### src/rtl/mem_arb_pkg.sv
// Shared types and constants for the data-memory arbiter.
// Round-robin option is selected with MEM_ARB_RR_EN.
package mem_arb_pkg;

  typedef enum logic [2:0] {
    IDLE,
    SETUP,
    STROBE,
    CAPTURE,
    DONE
  } state_t;

  localparam logic PORT_I = 1'b0;
  localparam logic PORT_D = 1'b1;

  localparam int MEM_WORDS = 128;
  localparam logic [31:0] BYTE_LIMIT = 32'(4 * MEM_WORDS);

  function automatic logic addr_bad(
    input logic [31:0] a,
    input logic [31:0] lim
  );
    return (a[1:0] != 2'b00) || (a >= lim);
  endfunction

endpackage

### src/rtl/mem_arb_grant.sv
// Combinational winner selection between fetch and data ports.
// MEM_ARB_RR_EN: both requesting -> port not granted last wins.
module mem_arb_grant
  import mem_arb_pkg::*;
(
  input  logic i_req,
  input  logic d_req,
`ifdef MEM_ARB_RR_EN
  input  logic i_last_grant,
`endif
  output logic o_valid,
  output logic o_port
);

  // Pick a winner among the active requests
  always_comb begin
    o_valid = i_req | d_req;
    o_port  = PORT_I;
    unique case (1'b1)
      (i_req & d_req): begin
`ifdef MEM_ARB_RR_EN
        o_port = (i_last_grant == PORT_I) ? PORT_D : PORT_I;
`else
        o_port = PORT_D;
`endif
      end
      (d_req & ~i_req): o_port = PORT_D;
      default:          o_port = PORT_I;
    endcase
  end

endmodule

### src/rtl/mem_arbiter.sv
// Two-port sequencer for the edge-strobed data memory.
// MEM_ARB_RR_EN enables round-robin grant with a last-grant register.
module mem_arbiter
  import mem_arb_pkg::*;
#(
  parameter int ADDR_W = 7,
  parameter int DATA_W = 32
) (
  input  logic              clk,
  input  logic              reset_n,
  input  logic              i_req,
  input  logic [31:0]       i_addr,
  output logic              i_ack,
  output logic [DATA_W-1:0] i_rdata,
  output logic              i_err,
  input  logic              d_req,
  input  logic              d_we,
  input  logic [31:0]       d_addr,
  input  logic [DATA_W-1:0] d_wdata,
  output logic              d_ack,
  output logic [DATA_W-1:0] d_rdata,
  output logic              d_err,
  output logic [ADDR_W-1:0] mem_address,
  output logic [DATA_W-1:0] mem_writeData,
  output logic              mem_trigWrite,
  output logic              mem_trigRead,
  input  logic [DATA_W-1:0] mem_readData,
  output logic              busy
);

  localparam logic [31:0] LIM = 32'(4 * (2 ** ADDR_W));

  state_t r_state, w_state_nxt;
  logic r_port, w_port_nxt;
  logic r_we, w_we_nxt;
  logic [ADDR_W-1:0] r_addr, w_addr_nxt;
  logic [DATA_W-1:0] r_wdata, w_wdata_nxt;
  logic r_trd, w_trd_nxt;
  logic r_twr, w_twr_nxt;
  logic r_iack, w_iack_nxt;
  logic r_dack, w_dack_nxt;
  logic r_ierr, w_ierr_nxt;
  logic r_derr, w_derr_nxt;
  logic [DATA_W-1:0] r_irdata, w_irdata_nxt;
  logic [DATA_W-1:0] r_drdata, w_drdata_nxt;
  logic r_busy;

  logic w_gnt_valid;
  logic w_gnt_port;
  logic [31:0] w_sel_addr;
  logic w_sel_err;

`ifdef MEM_ARB_RR_EN
  logic r_last, w_last_nxt;
`endif

  mem_arb_grant u_grant (
    .i_req        (i_req),
    .d_req        (d_req),
`ifdef MEM_ARB_RR_EN
    .i_last_grant (r_last),
`endif
    .o_valid      (w_gnt_valid),
    .o_port       (w_gnt_port)
  );

  assign w_sel_addr = (w_gnt_port == PORT_D) ? d_addr : i_addr;
  assign w_sel_err  = addr_bad(w_sel_addr, LIM);

  // Next-state and next-output decode
  always_comb begin
    w_state_nxt  = r_state;
    w_port_nxt   = r_port;
    w_we_nxt     = r_we;
    w_addr_nxt   = r_addr;
    w_wdata_nxt  = r_wdata;
    w_trd_nxt    = 1'b0;
    w_twr_nxt    = 1'b0;
    w_iack_nxt   = 1'b0;
    w_dack_nxt   = 1'b0;
    w_ierr_nxt   = 1'b0;
    w_derr_nxt   = 1'b0;
    w_irdata_nxt = r_irdata;
    w_drdata_nxt = r_drdata;
`ifdef MEM_ARB_RR_EN
    w_last_nxt   = r_last;
`endif
    unique case (r_state)
      IDLE: begin
        if (w_gnt_valid) begin
          w_port_nxt = w_gnt_port;
          w_we_nxt   = (w_gnt_port == PORT_D) && d_we;
`ifdef MEM_ARB_RR_EN
          w_last_nxt = w_gnt_port;
`endif
          if (w_sel_err) begin
            w_state_nxt = DONE;
            if (w_gnt_port == PORT_D) begin
              w_dack_nxt   = 1'b1;
              w_derr_nxt   = 1'b1;
              w_drdata_nxt = '0;
            end else begin
              w_iack_nxt   = 1'b1;
              w_ierr_nxt   = 1'b1;
              w_irdata_nxt = '0;
            end
          end else begin
            w_state_nxt = SETUP;
            w_addr_nxt  = w_sel_addr[ADDR_W+1:2];
            if (w_we_nxt) w_wdata_nxt = d_wdata;
          end
        end
      end
      SETUP: begin
        w_state_nxt = STROBE;
        w_trd_nxt   = ~r_we;
        w_twr_nxt   = r_we;
      end
      STROBE: w_state_nxt = CAPTURE;
      CAPTURE: begin
        w_state_nxt = DONE;
        if (r_port == PORT_D) begin
          w_dack_nxt   = 1'b1;
          w_drdata_nxt = r_we ? '0 : mem_readData;
        end else begin
          w_iack_nxt   = 1'b1;
          w_irdata_nxt = mem_readData;
        end
      end
      DONE:    w_state_nxt = IDLE;
      default: w_state_nxt = IDLE;
    endcase
  end

  // State and registered outputs
  always_ff @(posedge clk or negedge reset_n) begin
    if (!reset_n) begin
      r_state  <= IDLE;
      r_port   <= PORT_I;
      r_we     <= 1'b0;
      r_addr   <= '0;
      r_wdata  <= '0;
      r_trd    <= 1'b0;
      r_twr    <= 1'b0;
      r_iack   <= 1'b0;
      r_dack   <= 1'b0;
      r_ierr   <= 1'b0;
      r_derr   <= 1'b0;
      r_irdata <= '0;
      r_drdata <= '0;
      r_busy   <= 1'b0;
    end else begin
      r_state  <= w_state_nxt;
      r_port   <= w_port_nxt;
      r_we     <= w_we_nxt;
      r_addr   <= w_addr_nxt;
      r_wdata  <= w_wdata_nxt;
      r_trd    <= w_trd_nxt;
      r_twr    <= w_twr_nxt;
      r_iack   <= w_iack_nxt;
      r_dack   <= w_dack_nxt;
      r_ierr   <= w_ierr_nxt;
      r_derr   <= w_derr_nxt;
      r_irdata <= w_irdata_nxt;
      r_drdata <= w_drdata_nxt;
      r_busy   <= (w_state_nxt != IDLE);
    end
  end

`ifdef MEM_ARB_RR_EN
  // Remember which port won the last grant
  always_ff @(posedge clk or negedge reset_n) begin
    if (!reset_n) r_last <= PORT_I;
    else          r_last <= w_last_nxt;
  end
`endif

  assign i_ack         = r_iack;
  assign i_rdata       = r_irdata;
  assign i_err         = r_ierr;
  assign d_ack         = r_dack;
  assign d_rdata       = r_drdata;
  assign d_err         = r_derr;
  assign mem_address   = r_addr;
  assign mem_writeData = r_wdata;
  assign mem_trigWrite = r_twr;
  assign mem_trigRead  = r_trd;
  assign busy          = r_busy;

endmodule
### config.mk
export PLATFORM = asap7
export DESIGN_NAME = mem_arbiter
export DESIGN_NICKNAME = d
export VERILOG_FILES = /design/src/rtl/mem_arb_pkg.sv /design/src/rtl/mem_arb_grant.sv /design/src/rtl/mem_arbiter.sv
export SDC_FILE = /design/constraint.sdc
export NUM_CORES = 1
export LEC_CHECK = 0
export BUFFER_PORTS_ARGS = -buffer_cell BUFx2_ASAP7_75t_R
export CAP_MARGIN = 20
export CORE_MARGIN = 1.5
export CORE_UTILIZATION = 40
export CORNER = WC
export DETAILED_ROUTE_END_ITERATION = 8
export GPL_ROUTABILITY_DRIVEN = 1
export PLACE_DENSITY = 0.68
export SYNTH_ARGS = -nofsm -noshare
export SYNTH_HDL_FRONTEND = slang
export SYNTH_SLANG_ARGS = --single-unit
### constraint.sdc
# times in ps, capacitances in fF
create_clock -name clk -period 1303 [get_ports clk]
set_input_delay 260.6 -clock clk [delete_from_list [all_inputs] [get_ports clk]]
set_output_delay 260.6 -clock clk [all_outputs]
set_load 0.5 [all_outputs]
-- Yosys cells after proc, flatten, opt, wreduce, memory -nomap -nowiden
Index checks and enable logic that the tools add are counted.
- $lt $le $gt $ge: 1
- eq/ne operators: 9
- muxes and demuxes: 30
- bitwise logic cells: 6
- reductions and logical operators: 12
- operators with widths (kind ; count):
    32-bit two-way mux ; 10
    32-bit one-hot mux with 2 select lines ; 2
    32-bit by 10-bit greater-or-equal comparator with 1-bit output, second input constant ; 1
    1-bit two-way mux ; 13
    3-bit one-hot mux with 4 select lines ; 1
    2-bit != test, second input constant ; 5
    5-bit AND reduction ; 2
    3-bit by 2-bit equality test with 1-bit output, second input constant ; 2
    3-bit two-way mux ; 2
    1-bit one-hot mux with 2 select lines ; 2
    4-bit AND reduction ; 1
    2-bit nonzero test ; 2
    3-bit by 1-bit equality test with 1-bit output, second input constant ; 1
    3-bit logical NOT ; 1
    1-bit NOT ; 3
    3-bit AND reduction ; 1
    3-bit nonzero test ; 1
    1-bit bitwise AND ; 2
    2-bit by 1-bit != test with 1-bit output, second input constant ; 1
    2-bit AND reduction ; 1
    2-bit OR reduction ; 1
    1-bit logical AND ; 1
    1-bit logical OR ; 1
    1-bit OR ; 1
- register bits: 115
- output and inout bits: 110

-- Longest topological paths before layout
Gate-level depths: netlist of the first run.
- word-level depth: 11
- gate-level depth with buffers: 9
- depth with buffers taken out: 5

-- Hierarchy
A second synthesis of the first run with hierarchy kept.
- cells, all modules: 549
- area, all modules: 82.260 um2
- modules (own cells, without submodules) (module ; times used ; cells each ; area an instance (um2)):
    mem_arbiter ; 1 ; 547 ; 82.012
    mem_arb_grant ; 1 ; 2 ; 0.248

-- Worst setup path after synthesis of the first run
No wires, ideal clock.
- path kind: input port to flip-flop
- from: input d_req
- to: register r_wdata[24] (netlist: mem_writeData[24])
- setup time: 34.0 ps
- arrival time: 631.2 ps
- required time: 1269.0 ps
- setup slack: 637.8 ps
- stages on the path: 8
- path buffers: 3
- cell sequence: BUFx4f > OR4x1 > OR5x1 > AO222x2 > BUFx6f > BUFx3 > OAI21x1 > OA21x2
- word-level cells in the longest chain between the ends: 8
- elaborated cells on any way between the ends: 12
- those cells by class: order compare: 1; mux: 2; bitwise: 4; reduce/logical: 5
- ends and longest elaborated chain (item ; RTL line ; RTL):
    from (decl) ; mem_arbiter.sv:16 ; input logic d_req,
    1-bit bitwise AND, on equally long branches ; mem_arb_grant.sv:27, mem_arb_grant.sv:20 ;
    2-bit OR reduction (no line) ; -- ;
    1-bit two-way mux ; mem_arb_grant.sv:19 ; unique case (1'b1)
    32-bit two-way mux ; mem_arbiter.sv:67 ; assign w_sel_addr = (w_gnt_port == PORT_D) ? d_addr : i_addr;
    32-bit by 10-bit greater-or-equal comparator with 1-bit output or 2-bit nonzero test (tied branches) ; mem_arb_pkg.sv:23 ; return (a[1:0] != 2'b00) || (a >= lim);
    1-bit logical OR ; mem_arb_pkg.sv:23 ;
    1-bit NOT (no line) ; -- ;
    4-bit AND reduction (no line) (*) ; -- ;
    to (signal assigned) ; mem_arbiter.sv:157 ; r_wdata <= w_wdata_nxt;
    to (decl) ; mem_arbiter.sv:37 ; logic [DATA_W-1:0] r_wdata, w_wdata_nxt;
Mark *: on every way between the ends. The rest lies on a longest branch, timed or not.
A chain may end at the register's enable or synchronous reset.

-- Worst setup path after layout of the first run
- from: input d_req
- to: register r_irdata[11] (netlist: i_rdata[11])
- word-level cells in the longest chain between the ends: 8
- elaborated cells on any way between the ends: 13
- those cells by class: order compare: 1; eq/ne: 3; mux: 2; bitwise: 3; reduce/logical: 4
- ends and longest elaborated chain (item ; RTL line ; RTL):
    1-bit bitwise AND, on equally long branches ; mem_arb_grant.sv:27, mem_arb_grant.sv:20 ;
    2-bit OR reduction (no line) ; -- ;
    1-bit two-way mux ; mem_arb_grant.sv:19 ;
    32-bit two-way mux ; mem_arbiter.sv:67 ;
    32-bit by 10-bit greater-or-equal comparator with 1-bit output or 2-bit nonzero test (tied branches) ; mem_arb_pkg.sv:23 ;
    1-bit logical OR ; mem_arb_pkg.sv:23 ;
    2-bit != test (no line) ; -- ;
    5-bit AND reduction (no line) (*) ; -- ;
    to (signal assigned) ; mem_arbiter.sv:164 ; r_irdata <= w_irdata_nxt;
    to (decl) ; mem_arbiter.sv:44 ; logic [DATA_W-1:0] r_irdata, w_irdata_nxt;
Marks and branches as above.

==> impl_metrics.ini, run 1 <==
[grt]
grt_first_pass_wirelength_mm = 3.41
grt_max_degree = 80
globalRouteOverflowTotal = 0
groute.usage.overall_pct = 8.90
grt_pass1_vias = 6135

[yosys]
synth.area.top_cells = DFFASRHQNx1_ASAP7_75t_R, AO221x1_ASAP7_75t_R, OA21x2_ASAP7_75t_R
synthDominantAreaCellType = DFFASRHQNx1_ASAP7_75t_R
asyncSetResetFlopFracSynth_pct = 100
yosys_most_used_dff = DFFASRHQNx1_ASAP7_75t_R
yosys-top-cells-count = DFFASRHQNx1_ASAP7_75t_R, INVx1_ASAP7_75t_R, OA21x2_ASAP7_75t_R, AO221x1_ASAP7_75t_R, OAI21x1_ASAP7_75t_R
synth.top_cell.area_share_pct = 52.8
post_synth_inst_count = 541
netlist_area_um2 = 82.6
post_synth_num_cell_types = 28
post_synthesis_average_cell_area_um2 = 0.153
synth_seq_area_share_pct = 52.8
synth.yosys.warnings = 1
ys_ff_latch = 115

[drt]
detail-route-antenna-nets = 0
post-route-drc-count = 0
routedLengthm2_um = 812
routed_wirelength_mm = 2.26
dr.max_layer_used = M5
routed_via_density = 6.72
route.vias.total = 6712
m4WireLength_um = 338
detail_route.iter0.violations = 249
routed_length_on_m3_um = 958
routed_wire_length_per_instance_um = 2.26
drtPass1Iterations = 4

[critical_path]
cp_cell_sequence = BUFx2, INVx1, OR5x1, AO222x2, BUFx5, NOR2x2, AO221x1
r2r_cells = 7
worstReg2RegEnd = d_rdata[31]
worst-r2r-setup-slack_ps = 688
crit_path_cell_count = 7
max_stage_delay_ps = 113
crit_family = buffers and inverters
critPathBufInv = 3
crit_type = in2reg
cp-endpoint = i_rdata[11]
crit_path_start = d_req
ff_to_ff_start = r_state[0]
critPathArrivalTime_ps = 872
timing.critical_path.slowest_stage_cell = NOR2x2_ASAP7_75t_R
worstSetupEndpointType = flop
timing.critical_path.fanout_max = 45
timing.critical_path.required_ps = 1378
worst_setup_path_start_kind = input port

[placement]
estimated_wirelength_of_the_detail_placed_design_mm = 1.65
port_buffers = 242
placed_area_um2 = 106
gp_congestion = 0.565
pre_cts_ws_ps = 412

[pwr]
max-vdd-ir-drop_v = 0.000763
power.static_leakage_nw = 1150
power_density_mw_per_mm2 = 1740
clock_power_share_pct = 47.7
internal_power_uw = 141
power.combinational.fraction_pct = 16.1
seq_power_share_pct = 36.2
swShare_pct = 26.3
net-switching-power_uw = 50.6

[clock_network]
htree_num_levels = 4
cts.sink_count = 115
post_cts_resized = 0
cts_setup_buffers = 0
tritoncts_clock_tree = built
clk_pin_slew_ps = 20
post_cts_hold_buffer_count = 0
root_buffer = BUFx4_ASAP7_75t_R
maximum_number_of_buffers_from_clock_root_to_sink = 2
cts_buffers = 17
clk_latency_ps = 120

[sta]
max_slew.worst_pin.slew_ps = 250
final_skew_ps = 7.29
finalHoldViolCount = 0
timing.fmax_mhz = 1260
finalCritPeriodShare_pct = 61.1
setup_ws_ps = 506
fin_crit_ps = 797
tns_ps = 0
max_transition_viols_final = 0
final_setup_viols = 0
grt_setup_unrepaired = no
relSlewSlack_pct = 21.9

[cells_and_area]
final_instance_area_um2 = 111
layout-drive-gt1-share_pct = 41.5
finish.net_count = 1016
flow.area_growth_from_synthesis_pct = 33.9
insertedDiodeCount = 0

[flow_run]
max_cap_violations = 0

[run_status]
status = complete, no violations

[die]
die_area_um2 = 302
die_w_um = 17.4
floorplan.core_area_um2 = 201
floorplan.initialDensity_pct = 41.1
rows = 52
die_h_um = 17.4
floorplan.io_pins = 243

[hold_path]
worst_hold_check_path_type = reg2reg
==> power groups by stage <==
stage	logic, mW	registers, mW	clock network (mW)
after CTS	0.0312	0.0697	0.0930
after global routing	0.0329	0.0699	0.0961
after floorplan	0.0169	0.0707	0
final	0.0309	0.0697	0.0918
after global placement	0.0310	0.0709	0
after detailed placement	0.0311	0.0710	0
==> final cells by class <==
cell class | instances | area, µm²
Clock buffer | 25 | 4.58
Clock inverter | 6 | 0.496
Fill cell | 1088 | 90.3
Inverter | 115 | 5.03
Multi-Input combinational cell | 269 | 30.5
Sequential cell | 115 | 43.6
Tap cell | 104 | 3.03
Tie cell | 115 | 5.03
Timing Repair Buffer | 250 | 18.3
==> stage by stage <==
stage          util [%]  std cells  hold WS (ps)  power, mW
6_report           55.0        999          95.4      0.192
5_1_grt            55.0        999          99.8      0.199
3_5_place_dp       52.5        968          95.6      0.102
3_3_place_gp       52.5        968          94.4      0.102
2_1_floorplan         -        655          88.3     0.0877
4_1_cts            55.0        999          95.6      0.194
==> worst min path at each step <==
stage | from | to | slack (ps) | cells after the start
after detailed placement | r_we | r_we | 96 | 1
after global placement | r_we | r_we | 94 | 1
after CTS | r_we | r_we | 96 | 1
final | r_we | r_we | 95 | 1
after global routing | r_we | r_we | 100 | 1
after floorplan | r_we | r_we | 88 | 1
==> cell usage in the layout, fill, tap and decap left out, types with 5 or more instances in the layout <==
cell type	instances
AND2x2_ASAP7_75t_R	10
BUFx2_ASAP7_75t_R	249
AND3x1_ASAP7_75t_R	5
AO221x1_ASAP7_75t_R	64
TIEHIx1_ASAP7_75t_R	115
AO21x1_ASAP7_75t_R	9
NOR2x1_ASAP7_75t_R	32
OAI21x1_ASAP7_75t_R	42
BUFx10_ASAP7_75t_R	20
INVx1_ASAP7_75t_R	115
OA21x2_ASAP7_75t_R	73
DFFASRHQNx1_ASAP7_75t_R	115
OR4x1_ASAP7_75t_R	9
==> state kept, by name, summed over array words and instances, names as in the netlist, 3 cells and up <==
register,cells
d_rdata,32
i_rdata,32
r_state,3
mem_address,7
mem_writeData,32
==> logic make-up after synthesis <==
family	after synthesis	synth area share [%]
flops	115	52.8
compound gates	194	28.3
buf+inv	156	10.3
other cells	1	0.0530
xor+xnor	1	0.194
simple gates	74	8.46
==> per-layer routing <==
layer  up-vias  track usage, %
M7           -               0
M6           0               0
M5           0            3.32
M4         158            5.34
M3         574            15.4
M2        3561            20.2
M1        2419               -
(Power assumes the default switching activity.)
==> run 2, diff against run 1 <==
PLACE_DENSITY = 0.7   (was 0.68)
clock period = 720 ps   (was 1303 ps; I/O delays follow)
==> impl_metrics.ini, run 2 (synthesis results as in run 1) <==
[drt]
routed_length_on_m3_um = 947
routed_wire_length_per_instance_um = 2.26
post-route-drc-count = 0
routed_wirelength_mm = 2.27
route.vias.total = 6785
routedLengthm2_um = 799
detail_route.iter0.violations = 270
detail-route-antenna-nets = 0
m4WireLength_um = 365
dr.max_layer_used = M5
drtPass1Iterations = 4
routed_via_density = 6.76

[pwr]
power.static_leakage_nw = 1160
power_density_mw_per_mm2 = 3110
power.combinational.fraction_pct = 16.2
max-vdd-ir-drop_v = 0.00113
net-switching-power_uw = 92.0
clock_power_share_pct = 47.3
internal_power_uw = 251
swShare_pct = 26.7
seq_power_share_pct = 36.5

[grt]
grt_max_degree = 81
grt_pass1_vias = 6278
grt_first_pass_wirelength_mm = 3.47
groute.usage.overall_pct = 9.03
globalRouteOverflowTotal = 0

[placement]
pre_cts_ws_ps = 75.7
estimated_wirelength_of_the_detail_placed_design_mm = 1.67
gp_congestion = 0.566
port_buffers = 242

[clock_network]
root_buffer = BUFx4_ASAP7_75t_R
clk_pin_slew_ps = 22
cts_setup_buffers = 0
htree_num_levels = 4
post_cts_resized = 0
cts.sink_count = 115
post_cts_hold_buffer_count = 0
clk_latency_ps = 121
maximum_number_of_buffers_from_clock_root_to_sink = 2
tritoncts_clock_tree = built
cts_buffers = 17

[cells_and_area]
flow.area_growth_from_synthesis_pct = 34.2
insertedDiodeCount = 0
layout.cells.most_common_list = BUFx2_ASAP7_75t_R, INVx1_ASAP7_75t_R, DFFASRHQNx1_ASAP7_75t_R, TIEHIx1_ASAP7_75t_R, OA21x2_ASAP7_75t_R
layout-drive-gt1-share_pct = 41.8
fillers = 1091
finish.net_count = 1020
layout_commonest_cell = BUFx2_ASAP7_75t_R

[run_status]
status = complete, no violations

[critical_path]
ff_to_ff_start = r_state[0]
crit_type = reg2reg
worst-r2r-setup-slack_ps = 179
timing.critical_path.required_ps = 805
r2r_cells = 6
critPathArrivalTime_ps = 626
worstReg2RegEnd = d_rdata[30]
timing.critical_path.fanout_max = 33
worstSetupEndpointType = flop
worst_setup_path_start_kind = flop

[sta]
finalHoldViolCount = 0
relSlewSlack_pct = 17.3
fin_crit_ps = 541
timing.fmax_mhz = 1850
setup_ws_ps = 179
grt_setup_unrepaired = no
max_slew.worst_pin.slew_ps = 265
max_transition_viols_final = 0
final_skew_ps = 7.33
tns_ps = 0
finalCritPeriodShare_pct = 75.1
final_setup_viols = 0

[hold_path]
worst_hold_path.num_cells = 2
end_point_of_the_worst_hold_path = mem_writeData[19]
holdCritStartpoint = d_wdata[19]
worst_hold_check_path_type = in2reg

[die]
die_h_um = 17.4
die_w_um = 17.4
floorplan.io_pins = 243
floorplan.core_area_um2 = 201
die_area_um2 = 302
rows = 52
floorplan.initialDensity_pct = 41.1

[flow_run]
max_cap_violations = 0
==> run 2: worst max-delay path by stage <==
| stage | start | endpoint |
|---|---|---|
| 3_5_place_dp | d_req | i_rdata[19] |
| 2_1_floorplan | d_req | mem_writeData[24] |
| 3_3_place_gp | d_req | i_rdata[27] |
| 6_report | r_state[0] | d_rdata[30] |
| 5_1_grt | r_state[0] | d_rdata[30] |
| 4_1_cts | r_state[0] | d_rdata[30] |
==> run 2: cell type report <==
type / instances / area (µm²) / share of cell area, %
inverters: 115 / 5.03 / 4.54
well taps: 104 / 3.03 / 2.74
multi-input cells: 269 / 30.5 / 27.5
tie cells: 115 / 5.03 / 4.54
clock inverters: 7 / 0.539 / 0.487
clock buffers: 25 / 4.45 / 4.01
repair buffers: 254 / 18.7 / 16.9
flip-flops and latches: 115 / 43.6 / 39.3
==> run 2: per-stage QoR <==
step                utilization (%)  cells  cell area (µm²)  hold slack, ps  power (mW)
detailed placement             52.7    972              106            96.1       0.184
global placement               52.7    972              106            95.4       0.184
CTS                            55.2   1004              111            52.1       0.347
finish                         55.2   1004              111            55.4       0.345
floorplan                         -    655             87.6            88.3       0.158
global route                   55.2   1004              111            46.7       0.356
==> run 2: routing by layer <==
layer,global-route usage [%],up-vias
M6,0,0
M5,3.69,0
M2,20.6,3546
M3,15.5,648
M4,5.14,163
M7,0,-
M1,-,2428
==> run 2: power groups by stage <==
stage / logic, mW / registers (mW) / clock network [mW]
final: 0.0559 / 0.126 / 0.163
after detailed placement: 0.0561 / 0.128 / 0
after global placement: 0.0560 / 0.128 / 0
after global routing: 0.0595 / 0.126 / 0.170
after floorplan: 0.0302 / 0.128 / 0
after CTS: 0.0563 / 0.126 / 0.165
==> run 2: worst max-delay path: stages (launching register included) <==
cell                     delay [ps]
DFFASRHQNx1_ASAP7_75t_R         110
INVx1_ASAP7_75t_R                51
AND3x1_ASAP7_75t_R               79
AOI211x1_ASAP7_75t_R             54
AOI21x1_ASAP7_75t_R              24
BUFx2_ASAP7_75t_R               106
OA21x2_ASAP7_75t_R               68
==> run 3, diff against run 2 <==
PLACE_DENSITY = 0.68   (was 0.7)
clock period = 540 ps   (was 720 ps; I/O delays follow)
==> impl_metrics.ini, run 3 (synthesis results as in run 1) <==
[cells_and_area]
final_instance_area_um2 = 112
finalCoreUtilization_pct = 56.0
layout-drive-gt1-share_pct = 42.3
insertedDiodeCount = 0
layout_commonest_cell = BUFx2_ASAP7_75t_R
flow.area_growth_from_synthesis_pct = 36.1
finish.net_count = 1029
layout.cells.most_common_list = BUFx2_ASAP7_75t_R, INVx1_ASAP7_75t_R, DFFASRHQNx1_ASAP7_75t_R, TIEHIx1_ASAP7_75t_R, OA21x2_ASAP7_75t_R

[hold_path]
worst_hold_check_path_type = in2async

[sta]
hold-worst-slack_ps = 9.32
grt_setup_unrepaired = no
timing.fmax_mhz = 1990
final_skew_ps = 7.74
final_setup_viols = 0
relSlewSlack_pct = 32.2
setup_ws_ps = 36.5
finalHoldViolCount = 0
max_slew.worst_pin.slew_ps = 217
max_transition_viols_final = 0
finalCritPeriodShare_pct = 93.2
fin_crit_ps = 503

[pwr]
max-vdd-ir-drop_v = 0.00184
net-switching-power_uw = 122
power.combinational.fraction_pct = 15.9
swShare_pct = 26.0
clock_power_share_pct = 48.6
power_density_mw_per_mm2 = 4190
power.static_leakage_nw = 1210
seq_power_share_pct = 35.6
power_uw = 471
internal_power_uw = 348

[drt]
route.vias.total = 6703
drtPass1Iterations = 6
post-route-drc-count = 0
routed_wirelength_mm = 2.21
routed_via_density = 6.62
detail-route-antenna-nets = 0
routed_wire_length_per_instance_um = 2.19
detail_route.iter0.violations = 209

[clock_network]
root_buffer = BUFx4_ASAP7_75t_R
post_cts_resized = 0
cts_setup_buffers = 0
clk_pin_slew_ps = 22
post_cts_hold_buffer_count = 0
clk_latency_ps = 121
htree_num_levels = 4
maximum_number_of_buffers_from_clock_root_to_sink = 2
tritoncts_clock_tree = built
cts.sink_count = 115
cts_buffers = 17

[die]
die_h_um = 17.4
floorplan.initialDensity_pct = 41.1
die_area_um2 = 302
rows = 52
floorplan.core_area_um2 = 201
die_w_um = 17.4
floorplan.io_pins = 243

[critical_path]
critPathArrivalTime_ps = 592
worst_setup_path_start_kind = flop
timing.critical_path.required_ps = 628
worstSetupEndpointType = flop
worst-r2r-setup-slack_ps = 37
crit_type = reg2reg
max_stage_delay_ps = 111
crit_family = simple AND/OR/NAND/NOR gates
timing.critical_path.fanout_max = 32
cp_cell_sequence = INVx1, AND3x1, AND2x2, AO221x1, OA21x2
timing.critical_path.slowest_stage_cell = AND2x2_ASAP7_75t_R
critPathBufInv = 1

[placement]
placed_area_um2 = 107
pre_cts_ws_ps = -7.11
gp_congestion = 0.565
estimated_wirelength_of_the_detail_placed_design_mm = 1.68
port_buffers = 242

[run_status]
status = complete, no violations

[grt]
globalRouteOverflowTotal = 0
grt_first_pass_wirelength_mm = 3.37
grt_max_degree = 65
grt_pass1_vias = 6150
groute.usage.overall_pct = 8.78

[flow_run]
max_cap_violations = 0
-- run 3: cell count changes in the layout (fill, tap and decap cells not counted) --
cell	before	now
BUFx10_ASAP7_75t_R	19	20
BUFx8_ASAP7_75t_R	1	3
BUFx6f_ASAP7_75t_R	1	8
INVx4_ASAP7_75t_R	2	5
BUFx2_ASAP7_75t_R	252	249
INVx3_ASAP7_75t_R	5	0
BUFx5_ASAP7_75t_R	2	3
BUFx3_ASAP7_75t_R	3	5
-- run 3: path summary, 6_finish.rpt --
kind                            start                 to  cells past startpoint
hold reg to reg                  r_we               r_we                      1
max in group asynchronous     reset_n  mem_writeData[19]                      2
hold / removal                reset_n        d_rdata[18]                      1
setup / recovery           r_state[0]        d_rdata[27]                      5
setup reg to reg           r_state[0]        d_rdata[27]                      5
min in group clk           d_wdata[2]   mem_writeData[2]                      2
-- run 3: power by group through the flow --
stage	sequential [mW]	combinational, mW	clock, mW
final	0.168	0.0748	0.229
after global routing	0.168	0.0798	0.240
after CTS	0.168	0.0756	0.231
after detailed placement	0.171	0.0752	0
after global placement	0.171	0.0752	0
after floorplan	0.170	0.0401	0
-- run 3: per-layer routing --
metal  wire (µm)  global-route usage [%]
M3           941                    15.1
M5           152                    3.80
M6             0                       0
M4           334                    5.49
M2           786                    19.4
M7             0                       0
-- run 3: through the flow --
step	cells	TNS, ps
floorplan	655	0
global placement	981	-16.1
detailed placement	981	-45.5
CTS	1012	0
global route	1012	0
finish	1012	0
-- run 3: cell type report --
| type | instances | area (µm²) |
|---|---|---|
| clock buffers | 26 | 4.86 |
| well taps | 104 | 3.03 |
| flip-flops and latches | 115 | 43.6 |
| repair buffers | 263 | 20.0 |
| fillers | 1126 | 88.5 |
| inverters | 115 | 5.03 |
| tie cells | 115 | 5.03 |
| multi-input cells | 269 | 30.5 |
| clock inverters | 5 | 0.437 |
